==> config.mk <==
export PLATFORM = ihp-sg13g2
export DESIGN_NAME = plot_arbiter_flat
export DESIGN_NICKNAME = d
export VERILOG_FILES = /design/src/rtl/plot_arbiter_if.sv /design/src/rtl/plot_arbiter.sv /design/src/flat_wrapper.sv
export SDC_FILE = /design/constraint.sdc
export NUM_CORES = 1
export LEC_CHECK = 0
export ABC_CLOCK_PERIOD_IN_PS = 2100
export BUFFER_PORTS_ARGS = -buffer_cell sg13g2_buf_4
export CAP_MARGIN = 10
export CORE_UTILIZATION = 55
export CTS_BUF_LIST = sg13g2_buf_2 sg13g2_buf_4 sg13g2_buf_8
export DETAILED_ROUTE_END_ITERATION = 6
export GPL_TIMING_DRIVEN = 1
export PLACE_DENSITY_LB_ADDON = 0.08
export SLEW_MARGIN = 20
export SYNTH_ARGS = -nofsm -noshare
export SYNTH_HDL_FRONTEND = slang
export SYNTH_SLANG_ARGS = --single-unit
==> constraint.sdc <==
create_clock -name clk -period 2.1 [get_ports clk]
set_clock_uncertainty 0.2 [all_clocks]
set_input_delay 0.105 -clock clk [delete_from_list [all_inputs] [get_ports clk]]
set_output_delay 0.105 -clock clk [all_outputs]
set_load 0.02 [all_outputs]
==> src/rtl/plot_arbiter_if.sv <==
`default_nettype none
// ============================================================================
// plot_arbiter_if : request/pixel bus between the drawers and the VGA arbiter
// Revision: 1.0
// ============================================================================
interface plot_arbiter_if;
    logic [2:0]  req;
    logic [23:0] x_in;
    logic [20:0] y_in;
    logic [8:0]  colour_in;
    logic [2:0]  ack;
    logic        busy;
    logic [7:0]  vga_x;
    logic [6:0]  vga_y;
    logic [2:0]  vga_colour;
    logic        vga_plot;

    modport master (
        output req, x_in, y_in, colour_in,
        input  ack, busy, vga_x, vga_y, vga_colour, vga_plot
    );

    modport slave (
        input  req, x_in, y_in, colour_in,
        output ack, busy, vga_x, vga_y, vga_colour, vga_plot
    );
endinterface
`default_nettype wire

==> src/rtl/plot_arbiter.sv <==
`default_nettype none
// ============================================================================
// plot_arbiter : round-robin sharing of the VGA write port, one box per grant
// Revision: 1.0
// ============================================================================
module plot_arbiter #(
    parameter int BOX_W = 4,
    parameter int BOX_H = 4,
    parameter int X_MAX = 160,
    parameter int Y_MAX = 120
) (
    input  wire logic       clk,
    input  wire logic       reset,
    plot_arbiter_if.slave   bus
);
    typedef enum logic [1:0] {
        S_IDLE = 2'd0,
        S_DRAW = 2'd1,
        S_DONE = 2'd2
    } state_t;

    localparam logic [3:0] C_CX_LAST = 4'(BOX_W - 1);
    localparam logic [3:0] C_CY_LAST = 4'(BOX_H - 1);
    localparam logic [8:0] C_X_MAX   = 9'(X_MAX);
    localparam logic [7:0] C_Y_MAX   = 8'(Y_MAX);

    state_t     r_state;
    logic [1:0] r_last;
    logic [7:0] r_base_x;
    logic [6:0] r_base_y;
    logic [2:0] r_colour;
    logic [3:0] r_cx;
    logic [3:0] r_cy;
    logic [2:0] r_ack;
    logic       r_busy;
    logic [7:0] r_vga_x;
    logic [6:0] r_vga_y;
    logic [2:0] r_vga_colour;
    logic       r_vga_plot;

    logic       w_any;
    logic [1:0] w_grant;
    logic [7:0] w_sel_x;
    logic [6:0] w_sel_y;
    logic [2:0] w_sel_colour;
    logic       w_row_end;
    logic       w_last_px;
    logic [3:0] w_ncx;
    logic [3:0] w_ncy;
    logic [7:0] w_px_bx;
    logic [6:0] w_px_by;
    logic [3:0] w_px_cx;
    logic [3:0] w_px_cy;
    logic [8:0] w_sum_x;
    logic [7:0] w_sum_y;
    logic       w_on_screen;

    // Search order starts just after the last winner so every requester rotates to the front.
    always_comb begin
        w_any   = |bus.req;
        w_grant = 2'd0;
        case (r_last)
            2'd0:    w_grant = bus.req[1] ? 2'd1 : (bus.req[2] ? 2'd2 : 2'd0);
            2'd1:    w_grant = bus.req[2] ? 2'd2 : (bus.req[0] ? 2'd0 : 2'd1);
            default: w_grant = bus.req[0] ? 2'd0 : (bus.req[1] ? 2'd1 : 2'd2);
        endcase
    end

    assign w_sel_x      = bus.x_in[8*w_grant +: 8];
    assign w_sel_y      = bus.y_in[7*w_grant +: 7];
    assign w_sel_colour = bus.colour_in[3*w_grant +: 3];

    assign w_row_end = (r_cx == C_CX_LAST);
    assign w_last_px = w_row_end && (r_cy == C_CY_LAST);
    assign w_ncx     = w_row_end ? 4'd0 : r_cx + 4'd1;
    assign w_ncy     = w_row_end ? r_cy + 4'd1 : r_cy;

    // Outputs are registered, so the pixel being loaded is the one for the next cycle.
    assign w_px_bx     = (r_state == S_IDLE) ? w_sel_x : r_base_x;
    assign w_px_by     = (r_state == S_IDLE) ? w_sel_y : r_base_y;
    assign w_px_cx     = (r_state == S_IDLE) ? 4'd0 : w_ncx;
    assign w_px_cy     = (r_state == S_IDLE) ? 4'd0 : w_ncy;
    assign w_sum_x     = {1'b0, w_px_bx} + {5'b0, w_px_cx};
    assign w_sum_y     = {1'b0, w_px_by} + {4'b0, w_px_cy};
    assign w_on_screen = (w_sum_x < C_X_MAX) && (w_sum_y < C_Y_MAX);

    always_ff @(posedge clk or posedge reset) begin
        if (reset) begin
            r_state      <= S_IDLE;
            r_last       <= 2'd2;
            r_base_x     <= 8'd0;
            r_base_y     <= 7'd0;
            r_colour     <= 3'd0;
            r_cx         <= 4'd0;
            r_cy         <= 4'd0;
            r_ack        <= 3'd0;
            r_busy       <= 1'b0;
            r_vga_x      <= 8'd0;
            r_vga_y      <= 7'd0;
            r_vga_colour <= 3'd0;
            r_vga_plot   <= 1'b0;
        end else begin
            case (r_state)
                S_IDLE: begin
                    if (w_any) begin
                        r_last       <= w_grant;
                        r_base_x     <= w_sel_x;
                        r_base_y     <= w_sel_y;
                        r_colour     <= w_sel_colour;
                        r_cx         <= 4'd0;
                        r_cy         <= 4'd0;
                        r_busy       <= 1'b1;
                        r_vga_x      <= w_sum_x[7:0];
                        r_vga_y      <= w_sum_y[6:0];
                        r_vga_colour <= w_sel_colour;
                        r_vga_plot   <= w_on_screen;
                        r_state      <= S_DRAW;
                    end
                end
                S_DRAW: begin
                    if (w_last_px) begin
                        r_vga_plot <= 1'b0;
                        r_ack      <= 3'b001 << r_last;
                        r_state    <= S_DONE;
                    end else begin
                        r_cx         <= w_ncx;
                        r_cy         <= w_ncy;
                        r_vga_x      <= w_sum_x[7:0];
                        r_vga_y      <= w_sum_y[6:0];
                        r_vga_colour <= r_colour;
                        r_vga_plot   <= w_on_screen;
                    end
                end
                S_DONE: begin
                    r_ack   <= 3'd0;
                    r_busy  <= 1'b0;
                    r_state <= S_IDLE;
                end
                default: begin
                    r_ack      <= 3'd0;
                    r_busy     <= 1'b0;
                    r_vga_plot <= 1'b0;
                    r_state    <= S_IDLE;
                end
            endcase
        end
    end

    assign bus.ack        = r_ack;
    assign bus.busy       = r_busy;
    assign bus.vga_x      = r_vga_x;
    assign bus.vga_y      = r_vga_y;
    assign bus.vga_colour = r_vga_colour;
    assign bus.vga_plot   = r_vga_plot;
endmodule
`default_nettype wire
==> src/flat_wrapper.sv <==
// flat-port wrapper written by rule: the top's interface ports become plain ports
module plot_arbiter_flat 
#(
    parameter int BOX_W = 4,
    parameter int BOX_H = 4,
    parameter int X_MAX = 160,
    parameter int Y_MAX = 120
)
  (clk, reset, bus_req, bus_x_in, bus_y_in, bus_colour_in, bus_ack, bus_busy, bus_vga_x, bus_vga_y, bus_vga_colour, bus_vga_plot);
  plot_arbiter_if bus_i ();
  input  wire logic clk;
  input  wire logic reset;
  input wire logic [$bits(bus_i.req)-1:0] bus_req;
  input wire logic [$bits(bus_i.x_in)-1:0] bus_x_in;
  input wire logic [$bits(bus_i.y_in)-1:0] bus_y_in;
  input wire logic [$bits(bus_i.colour_in)-1:0] bus_colour_in;
  output wire logic [$bits(bus_i.ack)-1:0] bus_ack;
  output wire logic [$bits(bus_i.busy)-1:0] bus_busy;
  output wire logic [$bits(bus_i.vga_x)-1:0] bus_vga_x;
  output wire logic [$bits(bus_i.vga_y)-1:0] bus_vga_y;
  output wire logic [$bits(bus_i.vga_colour)-1:0] bus_vga_colour;
  output wire logic [$bits(bus_i.vga_plot)-1:0] bus_vga_plot;
  assign bus_i.req = bus_req;
  assign bus_i.x_in = bus_x_in;
  assign bus_i.y_in = bus_y_in;
  assign bus_i.colour_in = bus_colour_in;
  assign bus_ack = bus_i.ack;
  assign bus_busy = bus_i.busy;
  assign bus_vga_x = bus_i.vga_x;
  assign bus_vga_y = bus_i.vga_y;
  assign bus_vga_colour = bus_i.vga_colour;
  assign bus_vga_plot = bus_i.vga_plot;
  plot_arbiter #(.BOX_W(BOX_W), .BOX_H(BOX_H), .X_MAX(X_MAX), .Y_MAX(Y_MAX)) u_core (.clk(clk), .reset(reset), .bus(bus_i));
endmodule
# == Word level (Yosys, flattened, before mapping) ==
# Index checks and enable logic that the tools add are counted.
# word_totals
output_inout_bits,23
register_bits,53
wordCells,85
# op_classes
n_shift,4
mux,37
bitwise_logic,3
add_sub_neg,4
order_cmp,2
eq_ne,8
n_reduce_logical,12
multipliers,2
# op_table
operator,count
$mux 4,7
$mux 8,3
$shiftx 24x6->8,1
$mux 7,3
$shiftx 21x6->7,1
$pmux 4 s2,2
$pmux 8 s2,1
$mux 2,7
$pmux 7 s2,1
$pmux 3 s2,2
$reduce_and 2->1,5
$add 8x4->9,1
$lt 9x8->1 const B,1
$mux 3,3
$shiftx 9x5->3,1
$add 4x1->4 const B,2
$add 7x4->8,1
$eq 4x2->1 const B,2
$lt 8x7->1 const B,1
$pmux 2 s2,2
$mul 3x2->5 const A,1
$eq 2x1->1 const B,2
$logic_not 2->1,2
$mul 2x2->4 const A,1
12 further kinds,19

# == Longest topological paths before layout ==
# Gate-level depths: netlist of run 1.
# depth
depth_word,11
ltp_mapped,15

# == Worst setup path before layout of run 1 ==
# No wires, ideal clock.
# synth_timing
path_kind,reg2reg
from,register u_core.r_cx[1]
to,register u_core.r_cx[2]
synth_period_minus_slack_ps,1706
setup_slack_ps,394
path_stages_with_launch,16
setup_time_ps,117
path_buffers,5
arrival_ps,1389
cell_sequence,dfrbpq_1 -> buf_8 -> and2_1 -> buf_8 -> and4_1 -> buf_8 -> and3_1 -> buf_2 -> nand2b_1 -> inv_2 -> nor2_2 -> inv_4 -> buf_8 -> o21ai_1 -> a22oi_1 -> inv_1
# synth_via
elab_chain_len,4
word_cells_on_any_way,8
# synth_lines
item,line,source
start: declaration,plot_arbiter.sv:32,logic [3:0] r_cx;
start signal: assignment,plot_arbiter.sv:126,r_cx <= w_ncx;
$add 4x1->4 or $eq 4x2->1 (tied branches),"plot_arbiter.sv:75, plot_arbiter.sv:73",
$mux 4 or $logic_and 1x1->1 (tied branches),"plot_arbiter.sv:75, plot_arbiter.sv:74",
$mux 4 or $ne 2x2->1 (tied branches),-,
$pmux 4 s2 or $reduce_and 3->1 (tied branches),-,
# Several ways; a longest one is shown, not always the timed one. The select of a mux whose other input is x is not followed.
# A chain may end at the register's enable or synchronous reset.

# == Worst setup path in the final report of run 1 ==
# layout_timing
from,input bus_req[2]
to,register u_core.r_vga_plot (netlist: u_core.bus.vga_plot)
# layout_via
elab_chain_len,11
word_cells_on_any_way,20
# layout_lines
item,line,source
start: declaration,flat_wrapper.sv:13,input wire logic [$bits(bus_i.req)-1:0] bus_req;
$mux 2 (2 in series),plot_arbiter.sv:63,2'd0: w_grant = bus.req[1] ? 2'd1 : (bus.req[2] ? 2'd2 : 2'd0);
$pmux 2 s2,plot_arbiter.sv:62,case (r_last)
$mul 3x2->5,plot_arbiter.sv:70,assign w_sel_y = bus.y_in[7*w_grant +: 7];
$shiftx 21x6->7,plot_arbiter.sv:70,
$mux 7,plot_arbiter.sv:80,assign w_px_by = (r_state == S_IDLE) ? w_sel_y : r_base_y;
$add 7x4->8,plot_arbiter.sv:84,"assign w_sum_y = {1'b0, w_px_by} + {4'b0, w_px_cy};"
$lt 8x7->1,plot_arbiter.sv:85,assign w_on_screen = (w_sum_x < C_X_MAX) && (w_sum_y < C_Y_MAX);
$logic_and 1x1->1,plot_arbiter.sv:85,
$mux 1 (on tied branches),"plot_arbiter.sv:121, plot_arbiter.sv:105",
$pmux 1 s3,plot_arbiter.sv:103,case (r_state)
end signal: assignment,plot_arbiter.sv:116,r_vga_plot <= w_on_screen;
end signal: assignment,plot_arbiter.sv:131,r_vga_plot <= w_on_screen;
end: declaration,plot_arbiter.sv:39,logic r_vga_plot;
# Several ways; a longest one is shown, not always the timed one. The select of a mux whose other input is x is not followed.

==> results.toml, run 1 <==
[floorplanning]
io_pins = 82
initial_core_util_pct = 56.7
core_area_um2 = 11500
die_area_um2 = 20700
die_h_um = 144
taps = 0
fp.dieW_um = 144
num_rows = 28

[final_layout]
fin_nets = 613
drive_above_1_share_pct = 19.1
layout.cells.non_filler = 555
diodes = 0
synthToLayoutAreaGrowth_pct = 24.5

[route]
antenna_left = 0
drc_errors = 0
wl_per_cell_um = 25.0
vias_per_cell = 6.08
dr.pass1.iters = 4
drt_wl_total_um = 13900
vias = 3375
drt-initial-drc-count = 245

[placement]
io_buffers = 81
dp_cells = 525
place.gp.congestion = 0.532
pre_cts_ws_ps = 102
dp_hpwl_um = 11200

[outcome]
outcome = "completed"

[power_and_ir_drop]
p_leak_nw = 268
ir_worst_vdd_uv = 6680
p_per_area_nw_per_um2 = 633

[setup_path]
path_depth = 11
rrSetupSlack_ps = 170
reg2reg_depth = 9
start_kind = "input pin"
crit_family = "buffers and inverters"
worst-path-buf-inv = 3
worstPathRequired_ps = 2000
criticalPathCategory = "input pin to register"
max_stage_delay_ps = 360
crit_slowest_cell = "dlygate4sd3_1"
crit_chain = "dlygate4sd3_1 > buf_4 > nand2b_1 > nor2_1 > or2_2 > buf_1 > mux2_1 > mux2_1 > a21oi_1 > o21ai_1 > o21ai_1"
cp_data_arrival_time_ps = 1890
path_max_fanout = 8
end_kind = "register"

[clock_tree]
clock_sinks = 53
cts-root-buf = "buf_4"
clkTransAtPathRegs_ps = 50
cts_buffers = 9
htreeDepth = 3
cts_tree = "done"
clock_latency_ps = 240
clock_path_buffers = 2
post-cts-setup-buffers = 0

[yosys]
syn-num-nets = 493
synth_area_um2 = 6510
syn_inst = 434
yosysTopAreaCellShare_pct = 39.9
synth_top_area_cell = "dfrbpq_1"
syn_area_per_cell_um2 = 15.0
ys_ff_latch = 53
synth_area_leaders = "dfrbpq_1, mux2_1, o21ai_1"
synth_warnings = 1
synthDistinctLibCells = 34
ys_seq_area_share_pct = 39.9

[timing]
period_needed_ps = 1990
worstMarginPinSlew_ps = 339
post-route-period-util_pct = 94.6
max_freq_mhz = 503
rsz0062_at_grt = "no"
hold_slack_ps = 19.8
slew_headroom_pct = 86.5
layout_setup_ws_ps = 113
tns_ps = 0
finalMaxSlewViolations = 0
setup_violations = 0
drv_fanout = 0
hold_viol = 0

[min_path]
hold_depth = 4
hp-class = "input pin to register"

[global_route]
grt.total_usage_pct = 9.46
grt_pass1_wl_um = 22000
antenna_found_initial = 0
grt_pass1_vias = 3443
grt_overflow = 0
grt_start_max_net_pins = 9

[job]
maxCapViolCount = 0
worst paths after layout:
check                                    start                   to
setup / recovery                    bus_req[2]  u_core.bus.vga_plot
hold / removal                    bus_y_in[11]   u_core.r_base_y[4]
setup reg to reg              u_core.r_last[0]  u_core.bus.vga_plot
hold reg to reg            u_core.bus.vga_x[4]  u_core.bus.vga_x[4]
max in group asynchronous                reset  u_core.bus.vga_x[1]
min in group asynchronous                reset  u_core.bus.vga_x[5]
kinds of logic (layout without fill, tap and decap cells):
logic type | Yosys count | after routing | share of synthesized area (%)
muxes | 33 | 33 | 9.20
xor gates and xnor gates | 23 | 23 | 5.13
DFF | 53 | 53 | 39.9
buffers and inverters | 57 | 178 | 7.75
and+or+nand+nor | 150 | 150 | 20.4
AOI/OAI and AO/OA | 118 | 118 | 17.6
worst min-delay path: cells and delay by family:
kind	cells	cell delay (ps)
simple gates	1	40
mux	1	130
compound gates	1	100
buf+inv	1	60
stage by stage:
stage	power [mW]	instance area, um^2	utilization, %
3_5_place_dp	4.74	7660	66.7
2_1_floorplan	4.06	6510	-
5_1_grt	5.48	8100	70.6
4_1_cts	5.14	8070	70.2
3_3_place_gp	4.69	7660	66.7
6_report	5.13	8100	70.6
cell usage in the layout (no fill, tap or decap), types with 2 or more instances in the layout:
master and n:
a21o_1 3, a21oi_1 46, a221oi_1 8, a22oi_1 7, and2_1 12, and3_1 8
and4_1 2, buf_1 37, buf_2 4, buf_4 91, dfrbpq_1 53, dlygate4sd3_1 18
inv_1 25, mux2_1 33, nand2_1 39, nand2b_1 7, nand3_1 12, nand4_1 3
nor2_1 37, nor2_2 2, nor2b_1 6, nor3_1 9, nor4_2 3, o21ai_1 53
or2_1 4, or3_1 2, xnor2_1 18, xor2_1 5
where the power goes:
part           switching, mW  total, mW  internal [mW]
combinational           1.30       2.43           1.14
sequential             0.255       2.31           2.06
clock                  0.217      0.379          0.162
area by class of cell:
class,count,area [um^2]
Inverter,24,138
Clock inverter,3,16.3
Fill cell,560,3380
Multi-Input combinational cell,324,3410
Clock buffer,9,131
Timing Repair Buffer,142,1810
Sequential cell,53,2600
synth_stat cells:
cell / instances
a221oi_1: 8
nor2_2: 2
buf_4: 4
nor4_2: 3
o21ai_1: 53
nand2b_2: 1
a21oi_2: 1
xnor2_1: 18
nand2b_1: 7
nor2b_1: 6
a21oi_1: 46
buf_2: 9
mux2_1: 33
or4_1: 1
inv_1: 22
buf_8: 5
a22oi_1: 7
nor3_1: 9
and4_1: 2
and2_1: 12
nor4_1: 1
inv_4: 1
xor2_1: 5
inv_2: 1
dfrbpq_1: 53
nand4_1: 3
a21o_1: 3
or2_1: 5
buf_1: 15
and3_1: 8
nor2_1: 37
nand3_1: 12
nand2_1: 39
or3_1: 2
layer usage:
layer | wire length [um] | vias to the layer above | global-route usage [%]
Metal3 | 6750 | 104 | 16.1
Metal4 | 718 | 0 | 0.385
Metal1 | - | 1778 | -
Metal2 | 6410 | 1493 | 22.0
Metal5 | 0 | - | 0
sequential cells by signal, indices dropped and copies added, names as in the netlist, 3 cells and up:
name and flops:
u_core.bus.vga_x 8, u_core.bus.ack 3, u_core.r_cy 4, u_core.bus.vga_colour 3, u_core.r_base_x 8, u_core.r_cx 4, u_core.r_base_y 7, u_core.r_colour 3
u_core.bus.vga_y 7
what timing repair did:
action	4_1_cts	5_1_grt
hold buffers	16	2
setup endpoints to repair	0	3
resized for setup	0	2
endpoints found under the hold margin	15	2
No activity file was read; power rests on OpenSTA's default activity.
==> run 2, diff against run 1 <==
Settings changed: ABC_AREA set to 1.
==> results.toml, run 2 <==
[outcome]
outcome = "finished with violations"
failed_checks = "setup timing"

[timing]
layout_setup_ws_ps = -31.5
tns_ps = -31.5
period_needed_ps = 2130
post-route-period-util_pct = 102
slew_headroom_pct = 86.9
max_freq_mhz = 469
finalMaxSlewViolations = 0
hold_slack_ps = 23.3
hold_viol = 0
drv_fanout = 0
rsz0062_at_grt = "yes"
worstMarginPinSlew_ps = 329
setup_violations = 1

[yosys]
syn-num-nets = 478
yosysTopAreaCellShare_pct = 45.0
synth.most_common_cell = "nand2_1"
ys_ff_latch = 53
synth_warnings = 1
syn_area_per_cell_um2 = 13.8
synth-main-ff-cell = "dfrbpq_1"
synth_area_leaders = "dfrbpq_1, nand2_1, o21ai_1"
synth_area_um2 = 5770
synthDistinctLibCells = 30
ys_seq_area_share_pct = 45.0
synth_commonest_cells = "nand2_1, dfrbpq_1, inv_1"
syn_inst = 419
synth_top_area_cell = "dfrbpq_1"

[global_route]
grt.total_usage_pct = 9.98
grt_pass1_wl_um = 21400
grt_overflow = 0
grt_pass1_vias = 3308
antenna_found_initial = 0
grt_start_max_net_pins = 9

[clock_tree]
cts_tree = "done"
clock_path_buffers = 2
clock_latency_ps = 240
cts_buffers = 9
clock_sinks = 53
clkTransAtPathRegs_ps = 50
cts-root-buf = "buf_4"
htreeDepth = 3

[setup_path]
cp_data_arrival_time_ps = 2050
worstPathRequired_ps = 2020
criticalPathCategory = "register to register"
r2r-start = "u_core.r_last[1]"
start_kind = "register"
end_kind = "register"
critPathLaunch = "u_core.r_last[1]"
reg2reg_depth = 22
path_max_fanout = 7

[final_layout]
diodes = 0
fin_nets = 645
layout_commonest_cell = "buf_4"
final_cell_mix = "buf_4, nand2_1, buf_1"
utilization_pct = 79.7
drive_above_1_share_pct = 23.3
synthToLayoutAreaGrowth_pct = 38.1
layout.cells.non_filler = 587

[floorplanning]
io_pins = 82
fp.dieW_um = 137
num_rows = 26
taps = 0
core_area_um2 = 10000
die_area_um2 = 18900
die_h_um = 137
initial_core_util_pct = 57.7

[route]
drt_wl_total_um = 14000
wl_metal2_um = 7760
dr_wl_metal4_um = 923
wl_per_cell_um = 23.8
dr.pass1.iters = 4
drc_errors = 0
vias_per_cell = 5.73
vias = 3366
dr.max_layer_used = "Metal4"
wl_metal3_um = 5300
drt-initial-drc-count = 235
antenna_left = 0

[power_and_ir_drop]
p_per_area_nw_per_um2 = 717
ir_worst_vdd_uv = 9380
p_total_mw = 5.71
p_leak_nw = 192

[placement]
dp_cells = 527
io_buffers = 81
dp_hpwl_um = 10500
place.gp.congestion = 0.563

[job]
maxCapViolCount = 0

[min_path]
hold_depth = 4
hold_start = "bus_x_in[6]"
hp-class = "input pin to register"
run 2: cells by family after synthesis:
logic type	synth area share, %
multiplexers	1.89
flip-flops	45.0
XOR/XNOR	3.02
AND/OR/NAND/NOR	26.0
buffers and inverters	7.17
AO/OA/AOI/OAI	16.9
run 2: layer usage:
layer / track usage, % / vias up
Metal1: - / 1739
Metal2: 27.6 / 1490
Metal3: 13.6 / 137
Metal4: 0.585 / 0
Metal5: 0 / -
run 2: cell type report:
class / count / area, um^2
Timing Repair Buffer: 171 / 2110
Multi-Input combinational cell: 301 / 2830
Sequential cell: 53 / 2600
Fill cell: 428 / 2030
Clock inverter: 3 / 16.3
Clock buffer: 9 / 131
Inverter: 50 / 281
run 2: final timing paths:
| kind | endpoint | slack (ps) |
|---|---|---|
| setup / recovery | u_core.bus.vga_plot | -30 |
| hold / removal | u_core.r_base_x[6] | 20 |
| setup reg to reg | u_core.bus.vga_plot | -30 |
| hold reg to reg | u_core.bus.vga_x[0] | 100 |
| max in group asynchronous | u_core.r_cy[1] | 1120 |
| min in group asynchronous | u_core.r_base_y[5] | 30 |
run 2: timing repair:
action / in CTS / in global routing
hold buffers: 24 / 0
hold endpoints to repair: 17 / 0
endpoints found under the setup margin: 2 / 15
pin swaps: 2 / 18
resized for setup: 2 / 25
setup buffers: 4 / 21
run 2: power by group:
group / internal, mW / switching (mW)
sequential: 2.11 / 0.182
combinational: 1.37 / 1.67
clock: 0.163 / 0.224
total: 3.64 / 2.07
run 2: critical path, stage by stage, from the launching register on:
cell      delay [ps]
dfrbpq_2         210
inv_2             40
nand2_1           50
nand2_2           60
nand2_2           50
nand2_2          140
buf_2            120
nand2_1           30
nand3_1          120
nand3_1           80
nand3_1          130
a21oi_2          100
buf_1            100
nor2_1            40
nor2_1            60
nand2b_1          70
nand2_1           60
nor2_1            40
nor2b_1           80
nand2_1           40
nor2b_2          110
nand2_1           60
nand2_1           30
run 2: through the flow:
stage | instance area, um^2 | setup slack [ps]
final | 7970 | -31.5
after global routing | 7970 | -179
after CTS | 7720 | 13.7
after detailed placement | 7150 | -38.7
after global placement | 7150 | 77.1
after floorplan | 5770 | 270
==> run 3, diff against run 2 <==
Settings changed: SKIP_CTS_REPAIR_TIMING set to 1.
==> results.toml, run 3 (synthesis gave the netlist of run 2 again) <==
[floorplanning]
initial_core_util_pct = 57.7
fp.dieW_um = 137
die_h_um = 137
core_area_um2 = 10000
num_rows = 26
io_pins = 82
taps = 0
die_area_um2 = 18900

[global_route]
grt_pass1_vias = 3203
grt_start_max_net_pins = 9
antenna_found_initial = 0
grt_pass1_wl_um = 20100
grt_overflow = 0
grt.total_usage_pct = 9.35

[final_layout]
diodes = 0
layout.cells.non_filler = 578
fillers = 438
layout_commonest_cell = "buf_4"
synthToLayoutAreaGrowth_pct = 35.4
utilization_pct = 78.1
fin_nets = 636
final_cell_mix = "buf_4, nand2_1, buf_1"
drive_above_1_share_pct = 21.8
final_area_um2 = 7810

[setup_path]
worstPathRequired_ps = 2020
path_common_cell = "nand2_1"
crit_slowest_cell = "dfrbpq_2"
crit_chain = "inv_4 > nand2_1 > nand2_1 > nand2_2 > nand2_2 > buf_1 > nand2_1 > nand3_1 > nand3_1 > nand3_1 > a21oi_2 > buf_1 > nor2_1 > nor2_1 > nand2b_1 > nand2_1 > nor2_1 > nor2b_1 > nand2_1 > nor2b_1 > nand2_1 > nand2_1"
start_kind = "register"
path_max_fanout = 7
criticalPathCategory = "register to register"
max_stage_delay_ps = 220
end_kind = "register"
cp_data_arrival_time_ps = 2040

[clock_tree]
clock_latency_ps = 240
cts-root-buf = "buf_4"
clock_sinks = 53
cts_buffers = 9
clkTransAtPathRegs_ps = 50
clock_path_buffers = 2
htreeDepth = 3
cts_tree = "done"

[job]
maxCapViolCount = 0

[placement]
dp_hpwl_um = 10500
dp_cells = 527
io_buffers = 81
pre_cts_ws_ps = -38.7
place.gp.congestion = 0.563
dpl_cell_area_um2 = 7150

[timing]
layout_setup_ws_ps = -24.8
hold_slack_ps = -6.22
post-route-period-util_pct = 101
hold_viol = 1
slew_headroom_pct = 88.5
finalMaxSlewViolations = 0
period_needed_ps = 2120
rsz0062_at_grt = "yes"
drv_fanout = 0
setup_violations = 1
max_freq_mhz = 471
worstMarginPinSlew_ps = 288

[route]
vias = 3314
dr.pass1.iters = 4
vias_per_cell = 5.73
drt_wl_total_um = 13600
antenna_left = 0
drt-initial-drc-count = 210
drc_errors = 0
wl_metal3_um = 5260
dr_wl_metal4_um = 748
wl_per_cell_um = 23.5
wl_metal2_um = 7550

[power_and_ir_drop]
p_leak_nw = 198
ir_worst_vdd_uv = 9860
p_per_area_nw_per_um2 = 714

[outcome]
outcome = "finished with violations"
failed_checks = "hold timing, setup timing"

[min_path]
hp-class = "input pin to register"
-- run 3: worst paths after layout --
check	from	to	slack [ps]	cells past startpoint
max in group asynchronous	reset	u_core.r_cy[1]	1110	4
max	u_core.r_last[1]	u_core.bus.vga_plot	-20	22
max reg2reg	u_core.r_last[1]	u_core.bus.vga_plot	-20	22
min reg2reg	u_core.r_base_x[5]	u_core.r_base_x[5]	100	2
min	bus_y_in[17]	u_core.r_base_y[3]	-6	4
min in group asynchronous	reset	u_core.r_base_y[5]	30	2
-- run 3: cell type report --
cell class,count,area [um^2],share of cell area (%)
inverters,50,285,3.65
clock buffers,9,131,1.67
clock inverters,3,16.3,0.209
multi-input cells,301,2790,35.7
flip-flops and latches,53,2600,33.3
repair buffers,162,1990,25.5
-- run 3: per-layer routing --
| metal | vias to the layer above | track usage [%] | share of wire (%) |
|---|---|---|---|
| Metal1 | 1725 | - | - |
| Metal3 | 122 | 13.5 | 39 |
| Metal4 | 0 | 0.244 | 5.5 |
| Metal2 | 1467 | 25.1 | 56 |
| Metal5 | - | 0 | 0 |
-- run 3: stage by stage --
stage | power, mW | setup TNS, ps | hold slack [ps]
floorplan | 4.08 | 0 | 67.6
global placement | 4.86 | 0 | 79.1
detailed placement | 4.95 | -44.8 | 82.2
CTS | 5.35 | -85.5 | -81.1
global route | 5.98 | -578 | 4.92
finish | 5.58 | -24.8 | -6.22
-- run 3: worst max-delay path: cells and delay by family, from the launching register on --
| family | cells | cell delay (ps) |
|---|---|---|
| simple gates | 18 | 1220 |
| flops | 1 | 220 |
| compound gates | 1 | 100 |
| buf+inv | 3 | 250 |
-- run 3: power breakdown --
| part | total [mW] | internal [mW] | switching (mW) |
|---|---|---|---|
| sequential | 2.30 | 2.11 | 0.184 |
| clock | 0.385 | 0.163 | 0.223 |
| combinational | 2.90 | 1.29 | 1.61 |
| total | 5.58 | 3.57 | 2.01 |
